--- src/rtl/cordic_ci_pkg.sv ---
// rtl/cordic_ci_pkg.sv - shared constants and state encoding for the CI issue master
// Purpose : FSM state type, default operand width, abort value and counter width
//           used by cordic_ci_master.
package cordic_ci_pkg;

  localparam int          DATA_W_DEF   = 32;
  localparam int          TXN_W        = 16;
  localparam logic [31:0] QNAN_VALUE   = 32'h7FC0_0000;

  typedef enum logic [1:0] {
    ST_IDLE  = 2'd0,
    ST_ISSUE = 2'd1,
    ST_WAIT  = 2'd2,
    ST_RESP  = 2'd3
  } state_e;

endpackage

--- src/rtl/cordic_ci_master.sv ---
// rtl/cordic_ci_master.sv - multicycle custom-instruction initiator fed from a valid/ready stream
// Purpose : takes one float operand at a time from the input stream, issues it to a
//           start/done CI slave, and returns the slave result on the response stream.
// Config  : CI_TIMEOUT_EN - when defined, WAIT is bounded by TIMEOUT_CYCLES and an
//           expired wait returns ERR_VALUE with out_err=1 and pulses ci_aclr.
// Ports   : clock, aclr_n          - clock, asynchronous active-low reset
//           en                     - global enable, freezes the whole block when 0
//           in_valid/in_ready/in_data     - operand stream
//           ci_clk_en/ci_aclr/ci_start/ci_dataa/ci_done/ci_result - slave interface
//           out_valid/out_ready/out_data/out_err - response stream
//           txn_count              - completed responses, wrapping
module cordic_ci_master
  import cordic_ci_pkg::*;
#(
  parameter int DATA_W = DATA_W_DEF
`ifdef CI_TIMEOUT_EN
  , parameter int                TIMEOUT_CYCLES = 64
  , parameter logic [DATA_W-1:0] ERR_VALUE      = DATA_W'(QNAN_VALUE)
`endif
) (
  input  logic              clock,
  input  logic              aclr_n,
  input  logic              en,
  input  logic              in_valid,
  output logic              in_ready,
  input  logic [DATA_W-1:0] in_data,
  output logic              ci_clk_en,
  output logic              ci_aclr,
  output logic              ci_start,
  output logic [DATA_W-1:0] ci_dataa,
  input  logic              ci_done,
  input  logic [DATA_W-1:0] ci_result,
  output logic              out_valid,
  input  logic              out_ready,
  output logic [DATA_W-1:0] out_data,
  output logic              out_err,
  output logic [TXN_W-1:0]  txn_count
);

  state_e             state_q, state_d;
  logic [DATA_W-1:0]  dataa_q, dataa_d;
  logic [DATA_W-1:0]  res_q, res_d;
  logic               err_q, err_d;
  logic               aclr_q, aclr_d;
  logic [TXN_W-1:0]   txn_q, txn_d;

`ifdef CI_TIMEOUT_EN
  localparam int TO_W = $clog2(TIMEOUT_CYCLES + 1);
  logic [TO_W-1:0] to_cnt_q, to_cnt_d;
`endif

  always_comb begin
    state_d   = state_q;
    dataa_d   = dataa_q;
    res_d     = res_q;
    err_d     = err_q;
    aclr_d    = 1'b0;
    txn_d     = txn_q;
    in_ready  = 1'b0;
    ci_start  = 1'b0;
    out_valid = 1'b0;
`ifdef CI_TIMEOUT_EN
    to_cnt_d  = to_cnt_q;
`endif
    if (en) begin
      unique case (state_q)
        ST_IDLE: begin
          // Hold off while the slave is still being cleared.
          in_ready = ~aclr_q;
          if (in_valid && !aclr_q) begin
            dataa_d = in_data;
            state_d = ST_ISSUE;
          end
        end
        ST_ISSUE: begin
          ci_start = 1'b1;
          state_d  = ST_WAIT;
`ifdef CI_TIMEOUT_EN
          to_cnt_d = '0;
`endif
        end
        ST_WAIT: begin
          // done takes priority over an expiring timeout in the same cycle.
          if (ci_done) begin
            res_d   = ci_result;
            err_d   = 1'b0;
            state_d = ST_RESP;
          end
`ifdef CI_TIMEOUT_EN
          else if (to_cnt_q == TO_W'(TIMEOUT_CYCLES - 1)) begin
            res_d   = ERR_VALUE;
            err_d   = 1'b1;
            aclr_d  = 1'b1;
            state_d = ST_RESP;
          end else begin
            to_cnt_d = to_cnt_q + 1'b1;
          end
`endif
        end
        ST_RESP: begin
          out_valid = 1'b1;
          if (out_ready) begin
            txn_d   = txn_q + 1'b1;
            state_d = ST_IDLE;
          end
        end
        default: state_d = ST_IDLE;
      endcase
    end
  end

  always_ff @(posedge clock or negedge aclr_n) begin
    if (!aclr_n) begin
      state_q <= ST_IDLE;
      dataa_q <= '0;
      res_q   <= '0;
      err_q   <= 1'b0;
      aclr_q  <= 1'b1;  // keeps the slave cleared for one cycle past release
      txn_q   <= '0;
    end else begin
      state_q <= state_d;
      dataa_q <= dataa_d;
      res_q   <= res_d;
      err_q   <= err_d;
      aclr_q  <= aclr_d;
      txn_q   <= txn_d;
    end
  end

`ifdef CI_TIMEOUT_EN
  always_ff @(posedge clock or negedge aclr_n) begin
    if (!aclr_n) to_cnt_q <= '0;
    else         to_cnt_q <= to_cnt_d;
  end
  assign out_err = err_q;
`else
  logic unused_err;
  assign unused_err = err_q;
  assign out_err    = 1'b0;
`endif

  assign ci_clk_en = en;
  assign ci_aclr   = aclr_q;
  assign ci_dataa  = dataa_q;
  assign out_data  = res_q;
  assign txn_count = txn_q;

endmodule

--- config.mk ---
export PLATFORM = ihp-sg13g2
export DESIGN_NAME = cordic_ci_master
export DESIGN_NICKNAME = d
export VERILOG_FILES = /design/src/rtl/cordic_ci_pkg.sv /design/src/rtl/cordic_ci_master.sv
export SDC_FILE = /design/constraint.sdc
export NUM_CORES = 1
export LEC_CHECK = 0
export ABC_AREA = 1
export BUFFER_PORTS_ARGS = -buffer_cell sg13g2_buf_4
export CAP_MARGIN = 20
export CORE_MARGIN = 30
export CORE_UTILIZATION = 40
export DETAILED_ROUTE_END_ITERATION = 8
export GPL_TIMING_DRIVEN = 0
export PLACE_DENSITY = 0.69
export SYNTH_ARGS = -nofsm -noshare
export SYNTH_HDL_FRONTEND = slang
export SYNTH_SLANG_ARGS = --single-unit
--- constraint.sdc ---
create_clock -name clock -period 1.7 [get_ports clock]
set_clock_uncertainty 0.2 [all_clocks]
set_input_delay 0.255 -clock clock [delete_from_list [all_inputs] [get_ports clock]]
set_output_delay 0.255 -clock clock [all_outputs]
set_load 0.03 [all_outputs]
==> qor.yml, run 1 <==
outcome: "finished with violations"
violations: "fanout limit"
die_h_um: 182
antennaDiodeCount: 0
hold_path.class: "in2reg"
timing.hold.ws_ns: 0.0446
grt_pass1_vias: 3066
pre_cts_slack_ns: -0.0920
layout_setup_ws_ns: 0.0752
yosys.cell_types.count: 19
setup_viol_count_final: 0
cts_buffer_depth: 2
vias_per_cell: 5.11
die_w_um: 182
place_inst: 406
final-hold-violation-count: 0
htreeDepth: 4
mappedNetlistArea_sq_um: 5980
powerDensity_nw_per_um2: 799
synth_top_flop_cell: "dfrbpq_1"
stdcell_area_sq_um: 10000
clk_pin_slew_ns: 0.03
area_growth_pct: 67.9
fin_crit_ns: 1.62
antenna_found_initial: 0
critPathLaunchType: "register"
stdcell_count: 517
wl_metal2_um: 9470
place.gp.congestion: 0.592
cp-end-kind: "register"
clk_latency_ns: 0.33
yosysTopAreaCellShare_pct: 68.0
yosys-top-cells-area: "dfrbpq_1, mux2_1, xnor2_1"
cts_root_buf: "buf_4"
min_period_over_period_pct: 95.6
vias: 2640
drt_wl_total_um: 16800
wl_metal3_um: 7250
dieArea_sq_um: 33200
layout-drive-gt1-share_pct: 35.6
synth_nets: 301
max_freq_mhz: 615
leakagePower_nw: 406
core_region_area_sq_um: 14700
peakVddDrop_mv: 11.3
tightestPinTransition_ns: 0.244
grt.overflow.total: 0
slew_headroom_pct: 90.3
post-dp-hpwl_um: 12400
synthTopCellsByCount: "dfrbpq_1, mux2_1, inv_1, nand2_1, xnor2_1"
maxSlewViolCount: 0
grt_start_max_net_pins: 17
port-buffer-count: 154
cp_data_required_time_ns: 1.71
fillers: 631
wl_per_cell_um: 32.4
placed_area_sq_um: 8370
avgSynthCellArea_sq_um: 25.9
wl_metal4_um: 44
yosys_warnings: 1
num_tap_cells: 0
yosysMostFrequentCell: "dfrbpq_1"
cts-buffers-inserted: 17
fin_nets: 576
drt.antenna.violating_nets: 0
initialDrtViolationCount: 89
crit_arrival_ns: 1.64
drc: 0
cap_violations: 0
clock_sinks: 83
initial_core_util_pct: 40.5
synth.ff_latch_count: 83
rows: 32
cp_max_fo: 4
fin_util_pct: 68.1
ys_seq_area_share_pct: 68.0
cts_tree: "done"
io_pins: 156
drtPass1Iterations: 4
path_class: "reg2reg"
synthCells: 231
grt_usage_pct: 6.80
drv_fanout: 1
yosysTopAreaCell: "dfrbpq_1"
grt_pass1_wl_um: 24400
## cell families after synthesis
logic type             count (synthesis)  synth area share (%)
AO/OA/AOI/OAI                          8                  1.21
XOR/XNOR                              11                  2.67
buffers and inverters                 24                  2.49
flip-flops                            83                  68.0
multiplexers                          64                  19.4
other                                  2                 0.243
AND/OR/NAND/NOR                       39                  5.95
## per-layer routing
metal / track usage (%) / up-vias / share of wire [%]
Metal1: - / 1414 / -
Metal2: 17.1 / 1215 / 56
Metal3: 10.8 / 11 / 43
Metal4: 0 / 0 / 0.26
Metal5: 0 / - / 0
## cell usage in the layout, fill, tap and decap left out, types with 3 or more instances in the layout
master,count
buf_4,155
dfrbpq_1,79
dlygate4sd3_1,67
mux2_1,64
buf_1,43
inv_1,27
buf_8,16
nand2_1,10
xnor2_1,10
nor2_1,6
nor3_1,5
nand2_2,4
o21ai_1,4
a21oi_1,4
nand3_1,4
nor2b_1,4
dfrbpq_2,4
nand4_1,3
nor3_2,3
## registers in the layout, indices dropped and copies added (netlist names)
| name | count |
|---|---|
| txn_count | 16 |
| out_data | 32 |
| ci_dataa | 32 |
| state_q | 2 |
| ci_aclr | 1 |
## worst max-delay path: stages (launching register included)
cell and delay [ns]:
dfrbpq_2 0.20, nand2_2 0.06, nor3_2 0.12, nand4_1 0.11, buf_2 0.12, nor3_2 0.14
nand3_1 0.16, nor3_2 0.16, nand3_1 0.13, xnor2_1 0.11
## cell type report
| cell class | count | area [sq um] | area share (%) |
|---|---|---|---|
| multi-input combinational | 122 | 1750 | 17.5 |
| clock buffer | 17 | 392 | 3.90 |
| timing repair buffer | 256 | 3590 | 35.7 |
| inverter | 15 | 83.5 | 0.832 |
| sequential | 83 | 4070 | 40.6 |
| clock inverter | 13 | 70.8 | 0.705 |
| buffer | 9 | 65.3 | 0.651 |
| tie | 2 | 14.5 | 0.145 |
## where the power goes
group	switching, mW	internal, mW
sequential	0.321	3.75
clock	0.530	0.732
combinational	1.33	1.36
total	2.18	5.83
## final timing paths
| check | endpoint | depth (start not counted) | slack (ns) | start |
|---|---|---|---|---|
| hold reg to reg | txn_count[15] | 1 | 0.08 | txn_count[15] |
| setup / recovery | txn_count[15] | 9 | 0.08 | txn_count[0] |
| max in group asynchronous | txn_count[13] | 4 | 0.68 | aclr_n |
| hold / removal | state_q[0] | 5 | 0.04 | en |
| min in group asynchronous | ci_dataa[31] | 3 | 0.19 | aclr_n |
| setup reg to reg | txn_count[15] | 9 | 0.08 | txn_count[0] |
## through the flow
stage	power, mW	setup TNS, ns
after global routing	8.35	-0.151
after global placement	6.59	-0.0695
after floorplan	5.29	0
after CTS	8.03	0
final	8.02	0
after detailed placement	6.65	-0.130
## what timing repair did
action                                  4_1_cts  5_1_grt
hold endpoints to repair                     67        2
endpoints found under the setup margin        2       27
setup buffers                                 1       13
pin swaps                                     1        7
hold buffers                                 66        1
gates resized for setup                       0        5
No activity file was read; power rests on OpenSTA's default activity.
==> run 2, diff against run 1 <==
Settings changed: ABC_AREA 1 to unset, PLACE_DENSITY 0.69 to 0.7.
==> qor.yml, run 2 <==
yosysTopAreaCellShare_pct: 68.5
drv_fanout: 1
yosys_warnings: 1
crit_path_frequent_cell: "buf_4"
vias: 2592
crit_arrival_ns: 1.17
r2r_start: "state_q[1]"
max_stage_delay_ns: 0.35
path_cells: "dlygate4sd3_1 -> buf_4 -> nand2b_1 -> nor3_1 -> buf_4"
leakagePower_nw: 414
rows: 32
clk_pin_slew_ns: 0.04
avgSynthCellArea_sq_um: 27.6
cts_tree: "done"
port-buffer-count: 154
tightestPinTransition_ns: 0.318
final-hold-violation-count: 0
path_buf_inv: 3
cp-end-kind: "output pin"
grt_pass1_wl_um: 23900
regToRegSetupSlack_ns: 0.19
place_inst: 388
fillers: 606
fin_nets: 545
wl_per_cell_um: 33.6
post-dp-hpwl_um: 12300
dieArea_sq_um: 33100
setup_viol_count_final: 0
grt_start_max_net_pins: 17
crit_slowest_cell: "dlygate4sd3_1"
outcome: "finished with violations"
ys_seq_area_share_pct: 68.5
timing.hold.ws_ns: 0.0271
yosysMostFrequentCell: "dfrbpq_1"
violations: "fanout limit"
r2r_end: "out_data[17]"
layout_setup_ws_ns: 0.0730
antenna_found_initial: 0
die_w_um: 182
synthCells: 215
pre_cts_slack_ns: 0.0693
stdcell_count: 486
min_period_over_period_pct: 95.7
cp_data_required_time_ns: 1.24
r2r_cells: 5
swShare_pct: 26.9
hp-start: "out_ready"
p_int_mw: 5.81
fin_crit_ns: 1.63
wl_metal4_um: 35
die_h_um: 182
drt_wl_total_um: 16300
final_common_cell: "buf_4"
place.gp.congestion: 0.572
layout-drive-gt1-share_pct: 37.0
drc: 0
rsz0062_at_grt: "false"
synth_nets: 285
htreeDepth: 4
max_freq_mhz: 615
hold_depth: 4
yosys.cell_types.count: 26
multiInputGateArea_sq_um: 1750
path_class: "in2out"
fin_util_pct: 67.2
cp_max_fo: 5
area_growth_pct: 66.3
grt.overflow.total: 0
drt.antenna.violating_nets: 0
vias_per_cell: 5.33
num_tap_cells: 0
wl_metal2_um: 9360
slew_headroom_pct: 87.3
yosysTopAreaCell: "dfrbpq_1"
final_cell_mix: "buf_4, dfrbpq_1, dlygate4sd3_1"
synth.ff_latch_count: 83
critPathTopFamily: "buffers and inverters"
mappedNetlistArea_sq_um: 5940
initial_core_util_pct: 40.4
synthTopCellsByCount: "dfrbpq_1, mux2_1, nand2_1, xnor2_1"
seqPwrFrac_pct: 51.0
clk_latency_ns: 0.33
cts-buffers-inserted: 17
cap_violations: 0
cts_root_buf: "buf_4"
hold_path.class: "in2reg"
initialDrtViolationCount: 100
io_pins: 156
combPwrFrac_pct: 33.3
grt_usage_pct: 6.70
switchingPower_mw: 2.14
clock_sinks: 83
critPathLaunchType: "input pin"
seq_area_sq_um: 4070
routed.top_layer: "Metal4"
wl_metal3_um: 6930
grt_pass1_vias: 2959
powerDensity_nw_per_um2: 805
cts_buffer_depth: 2
clkPwrFrac_pct: 15.8
antennaDiodeCount: 0
peakVddDrop_mv: 10.4
hold_end: "txn_count[0]"
core_region_area_sq_um: 14700
yosys-top-cells-area: "dfrbpq_1, mux2_1, xnor2_1"
drtPass1Iterations: 4
synth_top_flop_cell: "dfrbpq_1"
tns_ns: 0
maxSlewViolCount: 0
==> run 2: area by class of cell <==
type                    count  share of cell area (%)
tie cells                   2                   0.147
repair buffers            241                    35.2
clock buffers              17                    3.97
inverters                   3                   0.165
multi-input cells         119                    17.8
flip-flops and latches     83                    41.2
clock inverters            13                   0.717
plain buffers               8                   0.864
==> run 2: stage by stage <==
step,power (mW),area [sq um]
2_1_floorplan,5.27,5940
3_3_place_gp,6.55,8170
3_5_place_dp,6.60,8310
4_1_cts,7.99,9870
5_1_grt,8.26,9870
6_report,7.95,9870
==> run 2: power groups by stage <==
stage | sequential (mW) | clock, mW | combinational (mW)
after floorplan | 4.71 | 0 | 0.559
after global placement | 4.04 | 0 | 2.51
after detailed placement | 4.07 | 0 | 2.54
after CTS | 4.05 | 1.28 | 2.66
after global routing | 4.12 | 1.35 | 2.78
final | 4.05 | 1.25 | 2.64
==> run 2: metal layers <==
metal   GRT usage, %  up-vias
Metal5             0        -
Metal4             0        0
Metal3          10.2       12
Metal2          17.3     1236
Metal1             -     1344
==> run 2: kinds of logic (layout without fill, tap and decap cells) <==
| family | Yosys count | in the layout | share of synthesized area, % |
|---|---|---|---|
| DFF | 83 | 83 | 68.5 |
| muxes | 64 | 64 | 19.6 |
| other | 2 | 2 | 0.245 |
| buffers and inverters | 11 | 282 | 1.71 |
| and+or+nand+nor | 35 | 35 | 5.44 |
| AOI/OAI and AO/OA | 4 | 4 | 0.641 |
| xor gates and xnor gates | 16 | 16 | 3.91 |
==> run 2: worst max path at each step <==
stage,cells after the start,from,endpoint
3_5_place_dp,7,en,ci_dataa[1]
6_report,5,en,in_ready
2_1_floorplan,5,en,ci_dataa[0]
5_1_grt,5,en,in_ready
3_3_place_gp,5,en,txn_count[15]
4_1_cts,8,en,ci_dataa[1]
==> run 2: worst min-delay path: cells and delay by family <==
family / cells / cell delay, ns
buf+inv: 1 / 0.06
xor+xnor: 1 / 0.06
simple gates: 2 / 0.14
==> run 2: what timing repair did <==
item                                    CTS  global route
setup buffers                             0             1
hold buffers                             67             0
hold endpoints to repair                 66             0
gates resized for setup                   0             0
endpoints found under the setup margin    0            17
==> run 3, diff against run 2 <==
Settings changed: ABC_AREA set to 1, CORE_MARGIN 30 to 20, PLACE_DENSITY 0.7 to 0.69.
==> qor.yml, run 3 (synthesis gave the netlist of run 1 again) <==
drtPass1Iterations: 4
slew_headroom_pct: 89.5
cts_tree: "done"
cp_max_fo: 4
place_inst: 406
power_mw: 7.97
cap_violations: 0
tightestPinTransition_ns: 0.263
antenna_found_initial: 0
die_h_um: 162
clk_pin_slew_ns: 0.04
stdcell_count: 516
grt_pass1_vias: 2979
fillers: 579
die_w_um: 162
cp-end-kind: "register"
drt.antenna.violating_nets: 0
clk_latency_ns: 0.33
grt_pass1_wl_um: 22700
final_cell_mix: "buf_4, dfrbpq_1, dlygate4sd3_1"
violations: "fanout limit"
regToRegSetupSlack_ns: 0.07
r2r_cells: 8
drt_wl_total_um: 15400
io_pins: 156
grt.overflow.total: 0
max_freq_mhz: 614
area_growth_pct: 67.7
rows: 31
fin_crit_ns: 1.63
initial_core_util_pct: 41.8
vias_per_cell: 5.12
grt_start_max_net_pins: 17
cts_buffer_depth: 2
wl_per_cell_um: 29.8
clock_sinks: 83
num_tap_cells: 0
drv_fanout: 1
critPathLaunchType: "register"
path_class: "reg2reg"
initialDrtViolationCount: 76
pre_cts_slack_ns: -0.0804
outcome: "finished with violations"
crit_arrival_ns: 1.64
tns_ns: 0
grt_usage_pct: 7.95
port-buffer-count: 154
maxSlewViolCount: 0
cp_data_required_time_ns: 1.72
htreeDepth: 4
r2r_start: "txn_count[1]"
final-hold-violation-count: 0
cts_root_buf: "buf_4"
drc: 0
fin_nets: 575
dieArea_sq_um: 26300
startpoint: "txn_count[1]"
min_period_over_period_pct: 95.7
r2r_end: "txn_count[15]"
vias: 2641
place.gp.congestion: 0.578
worstSetupEndpoint: "txn_count[15]"
post-dp-hpwl_um: 11100
leakagePower_nw: 381
rsz0062_at_grt: "true"
hold_path.class: "in2async"
layout_setup_ws_ns: 0.0725
final_common_cell: "buf_4"
core_region_area_sq_um: 14300
powerDensity_nw_per_um2: 795
antennaDiodeCount: 0
peakVddDrop_mv: 12.4
cts-buffers-inserted: 17
layout-drive-gt1-share_pct: 35.5
setup_viol_count_final: 0
## run 3: cell count changes in the layout (fill, tap and decap cells not counted), moves of 4 or more
cell / delta
xor2_1: -4
dfrbpq_1: -4
buf_1: +21
dfrbpq_2: +4
inv_1: +11
## run 3: what timing repair did
item | CTS | global route
hold buffers | 66 | 1
endpoints found under the hold margin | 67 | 1
pin swaps | 1 | 6
endpoints found under the setup margin | 1 | 28
resized for setup | 0 | 5
setup buffers | 1 | 13
## run 3: area by class of cell
class	count	area, sq um	area share, %
flip-flops and latches	83	4070	40.6
repair buffers	255	3580	35.7
clock buffers	17	392	3.91
clock inverters	13	70.8	0.706
tie cells	2	14.5	0.145
inverters	15	83.5	0.832
plain buffers	9	65.3	0.651
multi-input cells	122	1750	17.5
## run 3: per-layer routing
layer / up-vias / wire length, um / GRT usage [%]
Metal5: - / 0 / 0
Metal4: 0 / 83 / 0
Metal3: 16 / 7180 / 12.9
Metal2: 1211 / 8120 / 19.7
Metal1: 1414 / - / -
## run 3: worst min-delay path by stage
stage / startpoint / to / cells after the start
3_5_place_dp: txn_count[15] / txn_count[15] / 1
3_3_place_gp: txn_count[15] / txn_count[15] / 1
6_report: aclr_n / ci_dataa[31] / 2
5_1_grt: aclr_n / ci_dataa[31] / 2
4_1_cts: aclr_n / ci_dataa[31] / 2
2_1_floorplan: state_q[0] / state_q[0] / 1
## run 3: worst max-delay path: stages (launching register included)
cell      delay [ns]
dfrbpq_2        0.21
nand2_2         0.07
nor3_2          0.11
nand4_1         0.20
nor3_2          0.19
nand3_1         0.15
nor3_2          0.16
nand3_1         0.11
xnor2_1         0.11
## run 3: report_power, final
part	switching, mW	total [mW]	internal (mW)
combinational	1.30	2.65	1.35
sequential	0.324	4.07	3.75
clock	0.524	1.26	0.732
## run 3: stage by stage
step / area, sq um / utilization [%] / hold slack, ns
2_1_floorplan: 5980 / - / 0.0907
3_3_place_gp: 8210 / 57.5 / 0.0752
3_5_place_dp: 8370 / 58.6 / 0.0990
4_1_cts: 9910 / 69.4 / 0.0240
5_1_grt: 10000 / 70.2 / 0.00961
6_report: 10000 / 70.2 / 0.0282
